File: src/rtl/pong_sound_sched_if.sv
// Request/response bundle between the game logic and the shared speaker scheduler.
// The game side drives the request pulses and mute level; the scheduler drives the pin and status.
interface pong_sound_sched_if;
  logic       wall_hit;
  logic       paddle_hit;
  logic       score;
  logic       game_end;
  logic       speaker;
  logic       busy;
  logic [1:0] active;

  modport master (
    output wall_hit,
    output paddle_hit,
    output score,
    output game_end,
    input  speaker,
    input  busy,
    input  active
  );

  modport slave (
    input  wall_hit,
    input  paddle_hit,
    input  score,
    input  game_end,
    output speaker,
    output busy,
    output active
  );
endinterface

File: src/rtl/pong_sound_sched.sv
// Single-speaker beep scheduler: latches wall/paddle/score requests, plays them by fixed
// priority (score > paddle > wall) as square-wave tones separated by a silent gap.
module pong_sound_sched #(
  parameter int WALL_HALF   = 28409,
  parameter int PADDLE_HALF = 18939,
  parameter int SCORE_HALF  = 56818,
  parameter int DUR         = 8388607,
  parameter int GAP         = 1000000
) (
  input logic               clk,
  input logic               rst_n,
  pong_sound_sched_if.slave sb
);

  localparam logic [16:0] WALL_HM1   = 17'(WALL_HALF - 1);
  localparam logic [16:0] PADDLE_HM1 = 17'(PADDLE_HALF - 1);
  localparam logic [16:0] SCORE_HM1  = 17'(SCORE_HALF - 1);
  localparam logic [22:0] DUR_M1     = 23'(DUR - 1);
  localparam logic [19:0] GAP_M1     = 20'(GAP - 1);

  typedef enum logic [1:0] {
    ST_IDLE = 2'd0,
    ST_PLAY = 2'd1,
    ST_GAP  = 2'd2
  } state_t;

  // Source codes double as priority ranks: 3 score, 2 paddle, 1 wall, 0 none.
  function automatic logic [1:0] top_src(input logic [2:0] p);
    logic [1:0] s;
    if (p[2]) begin
      s = 2'd3;
    end else if (p[1]) begin
      s = 2'd2;
    end else if (p[0]) begin
      s = 2'd1;
    end else begin
      s = 2'd0;
    end
    return s;
  endfunction

  function automatic logic [2:0] src_mask(input logic [1:0] s);
    logic [2:0] m;
    case (s)
      2'd1:    m = 3'b001;
      2'd2:    m = 3'b010;
      2'd3:    m = 3'b100;
      default: m = 3'b000;
    endcase
    return m;
  endfunction

  function automatic logic [16:0] half_m1(input logic [1:0] s);
    logic [16:0] h;
    case (s)
      2'd2:    h = PADDLE_HM1;
      2'd3:    h = SCORE_HM1;
      default: h = WALL_HM1;
    endcase
    return h;
  endfunction

  state_t      state_r, state_s;
  logic [2:0]  pend_r, pend_s;
  logic [16:0] hc_r, hc_s;
  logic [22:0] dc_r, dc_s;
  logic [19:0] gc_r, gc_s;
  logic        speaker_r, speaker_s;
  logic [1:0]  active_r, active_s;
  logic        busy_r, busy_s;
  logic [2:0]  req_s;
  logic [1:0]  best_s;
  logic        grant_s;

  assign req_s  = {sb.score, sb.paddle_hit, sb.wall_hit};
  assign best_s = top_src(pend_r);

  // Next-state, pending-latch and output computation.
  always_comb begin
    state_s   = state_r;
    pend_s    = pend_r | req_s;
    hc_s      = hc_r;
    dc_s      = dc_r;
    gc_s      = gc_r;
    speaker_s = speaker_r;
    active_s  = active_r;
    busy_s    = busy_r;
    grant_s   = 1'b0;

    if (sb.game_end) begin
      state_s   = ST_IDLE;
      pend_s    = 3'b000;
      hc_s      = 17'd0;
      dc_s      = 23'd0;
      gc_s      = 20'd0;
      speaker_s = 1'b0;
      active_s  = 2'd0;
      busy_s    = 1'b0;
    end else begin
      case (state_r)
        ST_IDLE: begin
          if (best_s != 2'd0) begin
            grant_s = 1'b1;
          end else begin
            speaker_s = 1'b0;
            active_s  = 2'd0;
            busy_s    = 1'b0;
          end
        end
        ST_PLAY: begin
          // A strictly higher-ranked pending source aborts the current tone outright.
          if (best_s > active_r) begin
            grant_s = 1'b1;
          end else if (dc_r == DUR_M1) begin
            state_s   = ST_GAP;
            speaker_s = 1'b0;
            active_s  = 2'd0;
            hc_s      = 17'd0;
            dc_s      = 23'd0;
            gc_s      = 20'd0;
          end else begin
            dc_s = dc_r + 23'd1;
            if (hc_r == half_m1(active_r)) begin
              hc_s      = 17'd0;
              speaker_s = ~speaker_r;
            end else begin
              hc_s = hc_r + 17'd1;
            end
          end
        end
        ST_GAP: begin
          speaker_s = 1'b0;
          if (gc_r == GAP_M1) begin
            gc_s = 20'd0;
            if (best_s != 2'd0) begin
              grant_s = 1'b1;
            end else begin
              state_s = ST_IDLE;
              busy_s  = 1'b0;
            end
          end else begin
            gc_s = gc_r + 20'd1;
          end
        end
        default: begin
          state_s   = ST_IDLE;
          hc_s      = 17'd0;
          dc_s      = 23'd0;
          gc_s      = 20'd0;
          speaker_s = 1'b0;
          active_s  = 2'd0;
          busy_s    = 1'b0;
        end
      endcase

      // A pulse of the granted source in the grant cycle is absorbed by the grant.
      if (grant_s) begin
        state_s   = ST_PLAY;
        active_s  = best_s;
        busy_s    = 1'b1;
        speaker_s = 1'b0;
        hc_s      = 17'd0;
        dc_s      = 23'd0;
        gc_s      = 20'd0;
        pend_s    = (pend_r | req_s) & ~src_mask(best_s);
      end else begin
        pend_s = pend_r | req_s;
      end
    end
  end

  // State, counter, pending and output registers.
  always_ff @(posedge clk or negedge rst_n) begin
    if (!rst_n) begin
      state_r   <= ST_IDLE;
      pend_r    <= 3'b000;
      hc_r      <= 17'd0;
      dc_r      <= 23'd0;
      gc_r      <= 20'd0;
      speaker_r <= 1'b0;
      active_r  <= 2'd0;
      busy_r    <= 1'b0;
    end else begin
      state_r   <= state_s;
      pend_r    <= pend_s;
      hc_r      <= hc_s;
      dc_r      <= dc_s;
      gc_r      <= gc_s;
      speaker_r <= speaker_s;
      active_r  <= active_s;
      busy_r    <= busy_s;
    end
  end

  assign sb.speaker = speaker_r;
  assign sb.busy    = busy_r;
  assign sb.active  = active_r;

endmodule

File: src/flat_wrapper.sv
// flat-port wrapper written by rule: the top's interface ports become plain ports
module pong_sound_sched_flat 
#(
  parameter int WALL_HALF   = 28409,
  parameter int PADDLE_HALF = 18939,
  parameter int SCORE_HALF  = 56818,
  parameter int DUR         = 8388607,
  parameter int GAP         = 1000000
)
  (clk, rst_n, sb_wall_hit, sb_paddle_hit, sb_score, sb_game_end, sb_speaker, sb_busy, sb_active);
  pong_sound_sched_if sb_i ();
  input logic clk;
  input logic rst_n;
  input wire logic [$bits(sb_i.wall_hit)-1:0] sb_wall_hit;
  input wire logic [$bits(sb_i.paddle_hit)-1:0] sb_paddle_hit;
  input wire logic [$bits(sb_i.score)-1:0] sb_score;
  input wire logic [$bits(sb_i.game_end)-1:0] sb_game_end;
  output wire logic [$bits(sb_i.speaker)-1:0] sb_speaker;
  output wire logic [$bits(sb_i.busy)-1:0] sb_busy;
  output wire logic [$bits(sb_i.active)-1:0] sb_active;
  assign sb_i.wall_hit = sb_wall_hit;
  assign sb_i.paddle_hit = sb_paddle_hit;
  assign sb_i.score = sb_score;
  assign sb_i.game_end = sb_game_end;
  assign sb_speaker = sb_i.speaker;
  assign sb_busy = sb_i.busy;
  assign sb_active = sb_i.active;
  pong_sound_sched #(.WALL_HALF(WALL_HALF), .PADDLE_HALF(PADDLE_HALF), .SCORE_HALF(SCORE_HALF), .DUR(DUR), .GAP(GAP)) u_core (.clk(clk), .rst_n(rst_n), .sb(sb_i));
endmodule
File: config.mk
export PLATFORM = ihp-sg13g2
export DESIGN_NAME = pong_sound_sched_flat
export DESIGN_NICKNAME = d
export VERILOG_FILES = /design/src/rtl/pong_sound_sched_if.sv /design/src/rtl/pong_sound_sched.sv /design/src/flat_wrapper.sv
export SDC_FILE = /design/constraint.sdc
export NUM_CORES = 1
export LEC_CHECK = 0
export ABC_CLOCK_PERIOD_IN_PS = 3230
export BUFFER_PORTS_ARGS = -buffer_cell sg13g2_buf_2
export CAP_MARGIN = 20
export CORE_UTILIZATION = 60
export DETAILED_ROUTE_END_ITERATION = 10
export PLACE_DENSITY = 0.77
export SETUP_SLACK_MARGIN = 0.4
export SYNTH_ARGS = -nofsm -noshare
export SYNTH_HDL_FRONTEND = slang
export SYNTH_SLANG_ARGS = --single-unit
File: constraint.sdc
create_clock -name clk -period 3.23 [get_ports clk]
set_clock_uncertainty 0.15 [all_clocks]
set_input_delay 0.4845 -clock clk [delete_from_list [all_inputs] [get_ports clk]]
set_output_delay 0.4845 -clock clk [all_outputs]
set_load 0.02 [all_outputs]
---- After elaboration in Yosys (flattened, before gate mapping) ----
Index checks and enable logic that the tools add are counted.
operators by class
  add/sub/neg operators ................... 3
  multipliers ............................. 0
  divide/modulo/power cells ............... 0
  magnitude comparators ................... 1
  equal/unequal tests ..................... 20
  shift-type cells ........................ 0
  mux-type cells .......................... 59
  bitwise logic cells ..................... 4
  reductions and logical operators ........ 9
operator list
  operator               count
  $mux 17                9
  $mux 20                5
  $mux 23                4
  $pmux 20 s3            1
  $pmux 23 s2            1
  $pmux 17 s2            1
  $pmux 16 s2            1
  $mux 2                 12
  $add 23x1->23 const B  1
  $eq 23x23->1 const B   1
  $add 20x1->20 const B  1
  $eq 20x20->1 const B   1
  $add 17x1->17 const B  1
  $eq 17x17->1           1
  $mux 1                 15
  $mux 3                 4
  $ne 4x4->1 const B     3
  $pmux 2 s3             2
  $eq 2x2->1 const B     5
  $ne 3x2->1 const B     3
  $pmux 3 s3             1
  $ne 4x2->1 const B     2
  $pmux 1 s3             2
  $reduce_and 3->1       2
  15 further kinds       17
word-level totals
  bits in registers ....................... 69
  latch bits .............................. 0
  memory bits (writable) .................. 0
  memory bits (read-only) ................. 0
  input port bits ......................... 6
  memories ................................ 0

---- Depth between registers and ports, before layout ----
Gate-level depths: netlist (run 1).
  word-level depth ........................ 14
  gate-level depth with buffers ........... 11
  depth with buffers taken out ............ 6

---- Least setup slack after synthesis (run 1) ----
Ideal clock, no wire load.
  kind .................................... register to register
  start point ............................. register u_core.gc_r[0]
  end point ............................... register u_core.gc_r[19]
  library setup time ...................... 0.119 ns
  arrival time ............................ 1.342 ns
  required time ........................... 2.961 ns
  setup slack ............................. 1.620 ns
  stages on the path, launching flop included .. 11
  buffers on the path ..................... 4
  clock period less this slack ............ 1.610 ns
  cell sequence ........................... dfrbpq_1 > and4_1 > buf_8 > and3_1 > buf_8 > nand4_1 > and4_1 > buf_4 > buf_16 > a21o_1 > a21o_1
on the way
  longest elaborated chain between the ends .. 6
RTL lines
  item                                                                   RTL line                 source
  start: declaration                                                     pong_sound_sched.sv:67   logic [19:0] gc_r, gc_s;
  start signal: assignment                                               pong_sound_sched.sv:188  gc_r <= gc_s;
  parallel branches: the longest is 6 deep, another holds $add 20x1->20  -
Parallel ways; which one is timed is not known. The select of a mux whose other input is x is not followed.
A chain may end at the register's enable or synchronous reset.

---- Worst setup path after layout (run 1) ----
  start point ............................. register u_core.gc_r[0]
  end point ............................... register u_core.dc_r[7]
on the way
  longest elaborated chain between the ends .. 6
RTL lines
  item                                                          RTL line                 source
  $eq 20x20->1 *                                                pong_sound_sched.sv:133  if (gc_r == GAP_M1) begin
  $mux 1 *                                                      pong_sound_sched.sv:133
  $pmux 1 s3 *                                                  pong_sound_sched.sv:100  case (state_r)
  $mux 1 *                                                      pong_sound_sched.sv:90   if (sb.game_end) begin
  $ne 4x4->1 (no source line), or another cell as far along     -
  $reduce_and 2->1 (no source line) or $mux 23 (tied branches)  -
  end signal: assignment                                        pong_sound_sched.sv:187  dc_r <= dc_s;
  end: declaration                                              pong_sound_sched.sv:66   logic [22:0] dc_r, dc_s;
Every way passes the cells marked *; elsewhere a longest branch is shown, timed or not. The select of a mux whose other input is x is not followed.

==> key figures, run 1 <==
Worst setup path
  – Worst endpoint data arrival time: 2.11 ns
  – CP max stage delay: 0.25 ns
  – CP top delay family: simple AND/OR/NAND/NOR gates
  – Cells along the critical path: and4_1 -> and3_1 -> nand4_1 -> and2_1 -> nand3_1 -> buf_1 -> buf_1 -> a21oi_1
  – CP Class: reg2reg
  – CP most frequent cell: buf_1
  – CP max FO: 8
  – Buf+Inv Stages, Crit Path: 2
  – Slowest-stage cell, CP: and4_1
  – Crit path launch type: register
  – Worst Setup End Kind: register
  – Worst EP required: approximately 3.3 ns

Placed design
  – Port buffer count: 9
  – Detailed Place HPWL: 8710 µm
  – GPL Wtd Cong: 0.468
  – Pre-CTS WS: 1.18 ns

Synth
  – Mean Syn Cell Area: between 15 and 20 µm²
  – Mapped cell area: 7540 µm²
  – Yosys reg bits: 69
  – Synth area leaders: dfrbpq_1 45%, o21ai_1 6.9%, a21oi_1 6.0%, nand2_1 3.8%, nand4_1 3.5%
  – Synth warn: 1
  – Leading area contributor after synthesis: dfrbpq_1
  – Synth cell count leaders: 69 x dfrbpq_1, 57 x o21ai_1, 50 x a21oi_1
  – Ys flop type: dfrbpq_1
  – Post-synthesis sequential area ratio: roughly 45%
  – Mapped Nets: 483
  – Mapped Cells: 477
  – Top cell type's share of synthesized area: ~45%
  – Top-count cell post-synth: dfrbpq_1
  – Synth cell types: 34

Routing
  – Number of vias per cell: 6.91
  – Metal2 WL: 6100 µm
  – First DRT Iteration DRCs: 249
  – WL final: 11800 µm
  – Final ANT Viol Nets: 0
  – Average wire per standard cell: 23.4 µm
  – First-pass DRT Iterations: 5
  – DR WL Metal4: 545 µm
  – # DRC: 0
  – Metal3 routed WL: between 5000 and 6000 µm
  – DR vias: 3484

Timing
  – Worst hold slack: between 0.15 and 0.2 ns
  – Final min period: 2.05 ns
  – Measured slew at the worst slew-check pin: around 0.40 ns
  – Fin. max-slew vios: 0
  – Setup TNS: 0 ns
  – Unrepaired setup endpoints after global routing: no
  – Max-fanout violation count: 1
  – F_max: 0.488 GHz
  – Endpoints failing hold: 0
  – Final period utilization: a little under two thirds
  – PnR worst setup slack: about 1.2 ns
  – Setup-failing EPs final: 0
  – Slew headroom: 83.9%

Floorplanning
  – # Taps: 0
  – CORE AREA: about 12000 µm²
  – DIE HEIGHT: between 100 and 150 µm
  – IO Pins: 10
  – Die Wd: 147 µm
  – FP Rows: 29
  – Starting Density: 61.7%
  – Die area: 21600 µm²

Finish
  – Flip-flop and latch area: between 3000 and 4000 µm²
  – Total of fill cells in the finished design: between 500 and 600
  – Ant diodes: 0
  – Fraction of layout cells with a size suffix above 1: 6.55%
  – Layout area overhead: 2.43%
  – Nets@finish: 501
  – Multi-input gate area: roughly 3500 µm²

Pwr
  – Switching Share: between 20% and 30%
  – Leak Pwr: approximately 0.32 µW
  – Combinational Power Share: 13.4%
  – Final Power: 2170 µW
  – Maximum vdd drop: 3.09 mV
  – Cell area power density: approximately 280 nW/µm²
  – Clk pwr share: 28.9%
  – Sequential share of power: 57.7%
  – Sw Pwr: 477 µW
  – Pint: 1690 µW

Global route
  – GRT overflow: 0
  – Initial antenna violation count: 0
  – GRT Overall Usage: 7.98%
  – Number of global-route vias before repair: 3470
  – First-pass GRT wire length: between 20000 and 25000 µm
  – Largest net degree at the start of global routing: 17

Clock tree
  – Hold buffers post-CTS: 0
  – Worst-path clk slew: approximately 0.030 ns
  – CTS H-tree lvls: 4
  – CTS Buffer Depth: 2
  – Sink Count: 69
  – CTS tree: done
  – Clock latency on the worst-skew pair: 0.34 ns
  – CTS root buffer: buf_4
  – Postcts setup bufs: 0
  – Inserted Clock Buffers: 17
  – Cts repair resizes: 0

Outcome
  – Failing checks: fanout limit
  – Outcome: finished, violations left

Run
  – Max cap viols: 0

Min path
  – Hold Crit Class: reg2reg
cells by family after synthesis:
logic type,share of synthesized area [%]
AOI/OAI and AO/OA,15.9
xor gates and xnor gates,1.93
buffers and inverters,8.67
DFF,44.8
muxes,0.481
and+or+nand+nor,28.2
power groups by stage:
| stage | clock network [µW] | logic, µW | registers (µW) |
|---|---|---|---|
| global route | 679 | 326 | 1250 |
| finish | 626 | 291 | 1250 |
| CTS | 637 | 291 | 1250 |
| detailed placement | 0 | 290 | 1260 |
| floorplan | 0 | 285 | 1250 |
| global placement | 0 | 283 | 1260 |
metrics by stage:
step	instance area (µm²)	util (%)	std cells
after floorplan	7540	-	477
after global placement	7270	59.5	476
final	7720	63.2	504
after CTS	7720	63.2	504
after global routing	7720	63.2	504
after detailed placement	7270	59.5	476
registers in the layout, summed over array words and instances, names as in the netlist:
signal,cells
u_core.dc_r,23
u_core.gc_r,20
u_core.hc_r,17
u_core.pend_r,3
u_core.sb.active,2
u_core.state_r,2
u_core.sb.busy,1
u_core.sb.speaker,1
routing by layer:
layer	global-route usage, %	vias up	part of all wire [%]
Metal1	-	1798	-
Metal2	20.7	1582	52
Metal3	12.2	104	44
Metal4	0	0	4.6
Metal5	0	-	0
cell type report:
| cell class | instances | share of cell area (%) |
|---|---|---|
| clock inverters | 11 | 0.776 |
| clock buffers | 17 | 5.08 |
| inverters | 17 | 1.20 |
| flip-flops and latches | 69 | 43.8 |
| repair buffers | 38 | 3.78 |
| multi-input cells | 352 | 45.4 |
cells in the final DEF (no fill, tap or decap), types with 4 or more instances in the layout:
cell      instances
a21o_1           12
a21oi_1          50
and2_1            8
and3_1           10
and4_1            9
buf_1            29
buf_2             9
buf_8            16
dfrbpq_1         69
inv_1            28
nand2_1          39
nand2b_1          8
nand3_1          25
nand3b_1          7
nand4_1          24
nor2_1           31
nor2b_1           4
nor3_1           14
nor4_1            5
o21ai_1          57
or3_1            19
or4_1             4
xnor2_1           8
final timing paths:
| kind | from | to | slack, ns | cells after the start |
|---|---|---|---|---|
| setup / recovery | u_core.gc_r[0] | u_core.dc_r[7] | 1.18 | 8 |
| hold / removal | u_core.gc_r[5] | u_core.gc_r[5] | 0.16 | 1 |
| setup reg to reg | u_core.gc_r[0] | u_core.dc_r[7] | 1.18 | 8 |
| hold reg to reg | u_core.gc_r[5] | u_core.gc_r[5] | 0.16 | 1 |
| max in group asynchronous | rst_n | u_core.dc_r[4] | 1.93 | 4 |
| min in group asynchronous | rst_n | u_core.hc_r[9] | 0.25 | 1 |
worst reg2reg max path: stages (launching register included):
cell	delay, ns
dfrbpq_1	0.22
and4_1	0.25
and3_1	0.24
nand4_1	0.24
and2_1	0.22
nand3_1	0.18
buf_1	0.17
buf_1	0.19
a21oi_1	0.06
No activity file was read; power rests on OpenSTA's default activity.
==> inputs of run 2 (changes only) <==
--- a/config.mk
+++ b/config.mk
@@ -5,12 +5,13 @@
 export SDC_FILE = /design/constraint.sdc
 export NUM_CORES = 1
 export LEC_CHECK = 0
-export ABC_CLOCK_PERIOD_IN_PS = 3230
+export ABC_AREA = 1
+export ABC_CLOCK_PERIOD_IN_PS = 2100
 export BUFFER_PORTS_ARGS = -buffer_cell sg13g2_buf_2
 export CAP_MARGIN = 20
 export CORE_UTILIZATION = 60
 export DETAILED_ROUTE_END_ITERATION = 10
-export PLACE_DENSITY = 0.77
+export PLACE_DENSITY = 0.78
 export SETUP_SLACK_MARGIN = 0.4
 export SYNTH_ARGS = -nofsm -noshare
 export SYNTH_HDL_FRONTEND = slang
==> constraint.sdc (replaced) <==
create_clock -name clk -period 2.1 [get_ports clk]
set_clock_uncertainty 0.15 [all_clocks]
set_input_delay 0.315 -clock clk [delete_from_list [all_inputs] [get_ports clk]]
set_output_delay 0.315 -clock clk [all_outputs]
set_load 0.02 [all_outputs]
==> run 2 against run 1 <==
Design area rose by 3.0%. Via count fell by 1.9%. Highest routed layer is now Metal5. Flip-flop and latch count did not move. The flow still finishes with violations (fanout limit). Register-to-register slack got worse by 0.89 ns. Die area fell by 10%. Synthesized cell count fell by 5.9%. Sequential power rose by 54%. Global-route usage fell by 0.099 points. Critical path type unchanged. Critical endpoint is now u_core.gc_r[18]. Synthesized area fell by 14%. Non-clock buffer count rose by 43.
==> key figures, run 2 <==
Outcome
  – Outcome: finished, violations left (unchanged)
  – Failing checks: fanout limit (unchanged)

Synth
  – Synth cell types: 28 (was 34)
  – Mean Syn Cell Area: 14.5 µm² (was 15.8 µm²)
  – Post-synthesis sequential area ratio: 51.9% (was 44.8%)
  – Yosys reg bits: 69 (unchanged)
  – Leading area contributor after synthesis: dfrbpq_1 (unchanged)
  – Mapped cell area: 6520 µm² (was 7540 µm²)
  – Top cell type's share of synthesized area: 51.9% (was 44.8%)
  – Mapped Nets: 455 (was 483)
  – Synth cell count leaders: 70 x inv_1, 69 x dfrbpq_1, 66 x nor2_1 (was 69 x dfrbpq_1, 57 x o21ai_1, 50 x a21oi_1)
  – Ys flop type: dfrbpq_1 (unchanged)
  – Mapped Cells: 449 (was 477)
  – Synth area leaders: dfrbpq_1 52%, nor2_1 7.3%, nor3_1 6.0%, nand2_1 5.9%, inv_1 5.8% (was dfrbpq_1 45%, o21ai_1 6.9%, a21oi_1 6.0%, nand2_1 3.8%, nand4_1 3.5%)
  – Top-count cell post-synth: inv_1 (was dfrbpq_1)
  – Synth warn: 1 (unchanged)

Timing
  – Final min period: 1.81 ns (was 2.05 ns)
  – Setup TNS: 0 ns (unchanged)
  – Endpoints failing hold: 0 (unchanged)
  – Fin. max-slew vios: 0 (unchanged)
  – Unrepaired setup endpoints after global routing: yes (was no)
  – F_max: 0.553 GHz (was 0.488 GHz)
  – Final period utilization: 86.1% (was 63.5%)
  – Setup-failing EPs final: 0 (unchanged)
  – Slew headroom: 90.7% (was 83.9%)
  – Measured slew at the worst slew-check pin: 0.234 ns (was 0.403 ns)
  – Max-fanout violation count: 1 (unchanged)

Clock tree
  – CTS tree: done (unchanged)
  – Worst-path clk slew: 0.03 ns (about the same)
  – Sink Count: 69 (unchanged)
  – Hold buffers post-CTS: 0 (unchanged)
  – Inserted Clock Buffers: 17 (unchanged)
  – CTS H-tree lvls: 4 (unchanged)
  – CTS root buffer: buf_4 (unchanged)
  – Clock latency on the worst-skew pair: 0.34 ns (about the same)
  – CTS Buffer Depth: 2 (unchanged)

Global route
  – Initial antenna violation count: 0 (unchanged)
  – Largest net degree at the start of global routing: 17 (unchanged)
  – GRT Overall Usage: 7.88% (was 7.98%)
  – GRT overflow: 0 (unchanged)
  – Number of global-route vias before repair: 3105 (was 3470)
  – First-pass GRT wire length: 17600 µm (was 20200 µm)

Routing
  – WL final: 11700 µm (was 11800 µm)
  – First DRT Iteration DRCs: 265 (was 249)
  – Average wire per standard cell: 21.2 µm (was 23.4 µm)
  – Number of vias per cell: 6.20 (was 6.91)
  – Final ANT Viol Nets: 0 (unchanged)
  – Metal2 WL: 6160 µm (was 6100 µm)
  – Metal3 routed WL: 4870 µm (was 5160 µm)
  – # DRC: 0 (unchanged)
  – DR WL Metal4: 626 µm (was 545 µm)
  – DR vias: 3418 (was 3484)
  – First-pass DRT Iterations: 4 (was 5)

Floorplanning
  – Die Wd: 139 µm (was 147 µm)
  – CORE AREA: 10600 µm² (was 12200 µm²)
  – Starting Density: 61.6% (was 61.7%)
  – # Taps: 0 (unchanged)
  – DIE HEIGHT: 139 µm (was 147 µm)
  – FP Rows: 27 (was 29)
  – IO Pins: 10 (unchanged)
  – Die area: 19400 µm² (was 21600 µm²)

Placed design
  – GPL Wtd Cong: 0.443 (was 0.468)
  – Port buffer count: 9 (unchanged)
  – Detailed Place HPWL: 7630 µm (was 8710 µm)

Finish
  – Most frequent cells in the layout: 72 x inv_1, 64 x dfrbpq_1, 56 x buf_1 (was 69 x dfrbpq_1, 57 x o21ai_1, 50 x a21oi_1)
  – Nets@finish: 548 (was 501)
  – Fraction of layout cells with a size suffix above 1: 25.6% (was 6.55%)
  – Reg with most FFs: u_core.dc_r (unchanged)
  – Top Registers: u_core.dc_r: 23 flops, u_core.gc_r: 20 flops, u_core.hc_r: 17 flops (unchanged)
  – Ant diodes: 0 (unchanged)
  – Total of fill cells in the finished design: 445 (was 597)
  – Multi-input gate area: 2960 µm² (was 3500 µm²)
  – Largest register FFs: 23 (unchanged)
  – Most common cell after layout, fill and taps aside: inv_1 (was dfrbpq_1)
  – Flip-flop and latch area: 3390 µm² (was 3380 µm²)
  – Layout area overhead: 22.0% (was 2.43%)

Worst setup path
  – CP max FO: 5 (was 8)
  – CP top delay family: simple AND/OR/NAND/NOR gates (unchanged)
  – Worst endpoint data arrival time: 1.87 ns (was 2.11 ns)
  – Worst Setup End Kind: register (unchanged)
  – CP max stage delay: 0.19 ns (was 0.25 ns)
  – Buf+Inv Stages, Crit Path: 1 (was 2)
  – CP Class: reg2reg (unchanged)
  – Crit path launch type: register (unchanged)
  – CP most frequent cell: nand2_2 (was buf_1)
  – Cells along the critical path: nand2_2 -> nor2b_2 -> nand3_1 -> nor2b_2 -> buf_2 -> nand2_2 -> nand2_2 -> nand2_2 -> nand4_1 -> nand2_2 -> nor3_2 -> nand2_2 -> nor2b_2 -> nor2_2 -> nor2_2 (was and4_1 -> and3_1 -> nand4_1 -> and2_1 -> nand3_1 -> buf_1 -> buf_1 -> a21oi_1)
  – Slowest-stage cell, CP: dfrbpq_1 (was and4_1)
  – Worst EP required: 2.16 ns (was 3.29 ns)

Pwr
  – Leak Pwr: 0.214 µW (was 0.320 µW)
  – Cell area power density: 448 nW/µm² (was 281 nW/µm²)
  – Maximum vdd drop: 4.32 mV (was 3.09 mV)
  – Final Power: 3560 µW (was 2170 µW)

Run
  – Max cap viols: 0 (unchanged)

Min path
  – Hold Crit Class: in2reg (was reg2reg)
==> run 2: changes by cell type after synthesis, moves of 9 or more <==
cell / change
nand3_1: -11
a21oi_1: -18
o21ai_1: -27
nand4_1: -12
inv_1: +53
or3_1: -19
and4_1: -9
a21o_1: -10
nor2_1: +35
buf_1: -11
buf_8: -10
nor3_1: +29
nand2_1: +14
==> run 2: report_power, final <==
part / total (µW) / switching [µW] / internal [µW]
combinational: 681 / 427 / 254
sequential: 1920 / 45.9 / 1880
clock: 954 / 364 / 589
==> run 2: cell type report <==
cell class / instances / area share (%)
Inverter: 73 / 5.36
Clock buffer: 17 / 4.93
Timing Repair Buffer: 81 / 9.08
Multi-Input combinational cell: 300 / 37.2
Sequential cell: 69 / 42.6
Clock inverter: 11 / 0.753
==> run 2: metal layers <==
layer	track usage [%]	part of all wire, %	vias up
Metal5	0	0.094	-
Metal3	12.3	42	121
Metal2	20.2	53	1576
Metal1	-	-	1718
Metal4	0.0724	5.4	3
==> run 2: stage by stage <==
stage | worst slack (ns) | cell area (µm²) | cells | hold WS [ns] | util [%]
3_3_place_gp | 0.321 | 6700 | 476 | 0.131 | 63.3
5_1_grt | 0.152 | 7950 | 551 | 0.0149 | 75.1
4_1_cts | 0.387 | 7290 | 517 | 0.0159 | 68.9
2_1_floorplan | 0.545 | 6520 | 449 | 0.113 | -
3_5_place_dp | 0.226 | 6700 | 476 | 0.138 | 63.3
6_report | 0.291 | 7950 | 551 | 0.0304 | 75.1
==> run 2: worst paths after layout <==
check / startpoint / to / slack [ns] / depth (start not counted)
max in group asynchronous: rst_n / u_core.hc_r[13] / 1.21 / 3
worst min-delay path: sb_paddle_hit / u_core.pend_r[1] / 0.03 / 3
worst max register to register: u_core.gc_r[1] / u_core.gc_r[18] / 0.29 / 15
worst min register to register: u_core.dc_r[22] / u_core.dc_r[22] / 0.15 / 1
min in group asynchronous: rst_n / u_core.dc_r[10] / 0.05 / 1
worst max-delay path: u_core.gc_r[1] / u_core.gc_r[18] / 0.29 / 15
==> run 2: repair_timing <==
| item | CTS | global route |
|---|---|---|
| gates resized for setup | 13 | 89 |
| setup buffers | 13 | 34 |
| pin swaps | 4 | 35 |
| endpoints found under the setup margin | 47 | 52 |
==> run 2: logic make-up (layout without fill, tap and decap cells) <==
group | after synthesis | after routing | share of synthesized area, %
and+or+nand+nor | 231 | 231 | 30.7
buffers and inverters | 80 | 182 | 7.43
DFF | 69 | 69 | 51.9
AOI/OAI and AO/OA | 68 | 68 | 9.80
xor gates and xnor gates | 1 | 1 | 0.223
==> run 2: tightest hold or removal path, cell delays in order <==
cell	delay [ns]
buf_2	0.06
o21ai_1	0.08
a21oi_1	0.03
==> inputs of run 3 (changes only) <==
--- a/config.mk
+++ b/config.mk
@@ -11,7 +11,7 @@
 export CAP_MARGIN = 20
 export CORE_UTILIZATION = 60
 export DETAILED_ROUTE_END_ITERATION = 10
-export PLACE_DENSITY = 0.78
+export PLACE_DENSITY = 0.8
 export SETUP_SLACK_MARGIN = 0.4
 export SYNTH_ARGS = -nofsm -noshare
 export SYNTH_HDL_FRONTEND = slang
==> run 3 against run 2 <==
The run still ends with fanout limit unresolved. Die area did not move. Final cell count rose by 2.9%. Routed wire length rose by 7.2%. Clock power rose by 2%. Critical path depth rose by 4. Maximum frequency rose by 0.87%. Non-clock buffer count rose by 16. Sequential share of layout area fell by 0.42 points. Flip-flop and latch count did not move. Setup slack improved by 0.016 ns. Global-route usage rose by 0.068 points. Register-to-register slack improved by 0.02 ns. Critical endpoint is now u_core.gc_r[5]. Largest cell class unchanged.
==> key figures, run 3 (synthesis results as in run 2) <==
Clock tree
  – CTS Buffer Depth: 2 (unchanged)
  – Inserted Clock Buffers: 17 (unchanged)
  – CTS tree: done (unchanged)
  – Clock latency on the worst-skew pair: 0.33 ns (was 0.34 ns)
  – Hold buffers post-CTS: 0 (unchanged)
  – CTS H-tree lvls: 4 (unchanged)
  – Sink Count: 69 (unchanged)
  – Worst-path clk slew: 0.04 ns (was 0.03 ns)
  – CTS root buffer: buf_4 (unchanged)

Run
  – Max cap viols: 0 (unchanged)

Routing
  – First DRT Iteration DRCs: 275 (was 265)
  – Average wire per standard cell: 22.1 µm (was 21.2 µm)
  – DR vias: 3532 (was 3418)
  – First-pass DRT Iterations: 4 (unchanged)
  – # DRC: 0 (unchanged)
  – WL final: 12500 µm (was 11700 µm)
  – Final ANT Viol Nets: 0 (unchanged)
  – Number of vias per cell: 6.23 (was 6.20)

Worst setup path
  – Reg2reg start: u_core.gc_r[1] (unchanged)
  – Worst EP required: 2.16 ns (about the same)
  – Worst endpoint data arrival time: 1.86 ns (was 1.87 ns)
  – Crit. Startpoint: u_core.gc_r[1] (unchanged)
  – CP Class: reg2reg (unchanged)
  – CP max FO: 3 (was 5)
  – Crit path launch type: register (unchanged)
  – Worst Setup End Kind: register (unchanged)

Floorplanning
  – Die area: 19400 µm² (unchanged)
  – IO Pins: 10 (unchanged)
  – Die Wd: 139 µm (unchanged)
  – FP Rows: 27 (unchanged)
  – # Taps: 0 (unchanged)
  – DIE HEIGHT: 139 µm (unchanged)
  – Starting Density: 61.6% (unchanged)
  – CORE AREA: 10600 µm² (unchanged)

Placed design
  – Detailed Place HPWL: 7660 µm (was 7630 µm)
  – GPL Wtd Cong: 0.445 (was 0.443)
  – Placed cell count: 476 (unchanged)
  – Port buffer count: 9 (unchanged)

Timing
  – Unrepaired setup endpoints after global routing: yes (unchanged)
  – Setup-failing EPs final: 0 (unchanged)
  – Final period utilization: 85.4% (was 86.1%)
  – Fin. max-slew vios: 0 (unchanged)
  – Measured slew at the worst slew-check pin: 0.250 ns (was 0.234 ns)
  – F_max: 0.558 GHz (was 0.553 GHz)
  – Endpoints failing hold: 0 (unchanged)
  – Max-fanout violation count: 1 (unchanged)
  – Slew headroom: 90.0% (was 90.7%)
  – Final min period: 1.79 ns (was 1.81 ns)
  – Setup TNS: 0 ns (unchanged)

Outcome
  – Outcome: finished, violations left (unchanged)
  – Failing checks: fanout limit (unchanged)

Finish
  – Fraction of layout cells with a size suffix above 1: 23.1% (was 25.6%)
  – Fin util: 75.9% (was 75.1%)
  – Nets@finish: 564 (was 548)
  – Most frequent cells in the layout: 74 x inv_1, 69 x buf_1, 64 x dfrbpq_1 (was 72 x inv_1, 64 x dfrbpq_1, 56 x buf_1)
  – Largest register FFs: 23 (unchanged)
  – Reg with most FFs: u_core.dc_r (unchanged)
  – Most common cell after layout, fill and taps aside: inv_1 (unchanged)
  – Top Registers: u_core.dc_r: 23 flops, u_core.gc_r: 20 flops, u_core.hc_r: 17 flops (unchanged)
  – Ant diodes: 0 (unchanged)
  – Fin cells: 567 (was 551)
  – Layout area overhead: 23.2% (was 22.0%)

Pwr
  – Switching Share: 24.0% (was 23.5%)
  – Pint: 2760 µW (was 2720 µW)
  – Clk pwr share: 26.7% (was 26.8%)
  – Combinational Power Share: 20.4% (was 19.1%)
  – Cell area power density: 453 nW/µm² (was 448 nW/µm²)
  – Maximum vdd drop: 6.96 mV (was 4.32 mV)
  – Sequential share of power: 52.9% (was 54.1%)
  – Sw Pwr: 874 µW (was 837 µW)
  – Leak Pwr: 0.207 µW (was 0.214 µW)

Min path
  – Hold Crit Class: in2reg (unchanged)
  – Hold Path Origin: sb_score (was sb_paddle_hit)

Global route
  – Number of global-route vias before repair: 3202 (was 3105)
  – Largest net degree at the start of global routing: 17 (unchanged)
  – First-pass GRT wire length: 18000 µm (was 17600 µm)
  – Initial antenna violation count: 0 (unchanged)
  – GRT Overall Usage: 7.95% (was 7.88%)
  – GRT overflow: 0 (unchanged)
==> run 3: changes by cell type in the layout (fill, tap and decap cells not counted), moves of 3 or more <==
cell / change
a21oi_2: +3
a21oi_1: -3
nor3_1: +3
nor2_2: -6
inv_2: -3
nand2_2: -5
nor2_1: +6
buf_1: +13
nor3_2: -3
nand2_1: +5
==> run 3: worst max-delay path: stages (launching register included) <==
cell and delay (ns):
dfrbpq_2 0.19, nand2_2 0.06, nor2b_2 0.07, nand3_1 0.11
buf_1 0.09, buf_1 0.06, buf_1 0.06, buf_1 0.07
buf_1 0.07, buf_1 0.06, buf_1 0.07, buf_1 0.06
buf_1 0.06, buf_1 0.06, buf_1 0.06, buf_1 0.07
buf_1 0.07, buf_1 0.07, a21oi_2 0.07, o21ai_1 0.08
==> run 3: layer usage <==
layer | vias to the layer above | wire, µm | global-route usage, %
Metal1 | 1758 | - | -
Metal2 | 1604 | 6650 | 20.4
Metal3 | 168 | 5010 | 12.4
Metal4 | 2 | 832 | 0
Metal5 | - | 21 | 0
==> run 3: area by class of cell <==
cell class / instances / area, µm²
sequential: 69 / 3390
multi-input combinational: 300 / 2910
inverter: 73 / 434
clock inverter: 11 / 59.9
timing repair buffer: 97 / 840
clock buffer: 17 / 392
fill: 452 / 2550
==> run 3: path summary, 6_finish.rpt <==
path,end,slack (ns),cells after the start
max in group asynchronous,u_core.gc_r[3],1.17,3
min in group asynchronous,u_core.dc_r[13],0.08,1
hold / removal,u_core.pend_r[2],0.04,3
setup / recovery,u_core.gc_r[5],0.31,19
setup reg to reg,u_core.gc_r[5],0.31,19
hold reg to reg,u_core.gc_r[2],0.14,2
==> run 3: what timing repair did <==
action                     4_1_cts  5_1_grt
hold endpoints to repair         0        0
resized for setup               11       80
pin swaps                        6       30
setup endpoints to repair       45       57
setup buffers                   25       38
==> run 3: through the flow <==
step                setup WS (ns)  area (µm²)  power, µW  hold WS, ns
floorplan                   0.545        6520       2270        0.113
global placement            0.316        6700       2400        0.126
detailed placement          0.226        6700       2410        0.131
CTS                         0.390        7380       3390       0.0308
global route                0.179        8030       3780       0.0189
finish                      0.307        8030       3630       0.0449
==> run 3: power groups by stage <==
stage	logic (µW)	clock network [µW]	registers (µW)
2_1_floorplan	330	0	1940
3_3_place_gp	465	0	1930
3_5_place_dp	480	0	1930
4_1_cts	504	968	1920
5_1_grt	807	1040	1930
6_report	741	970	1920
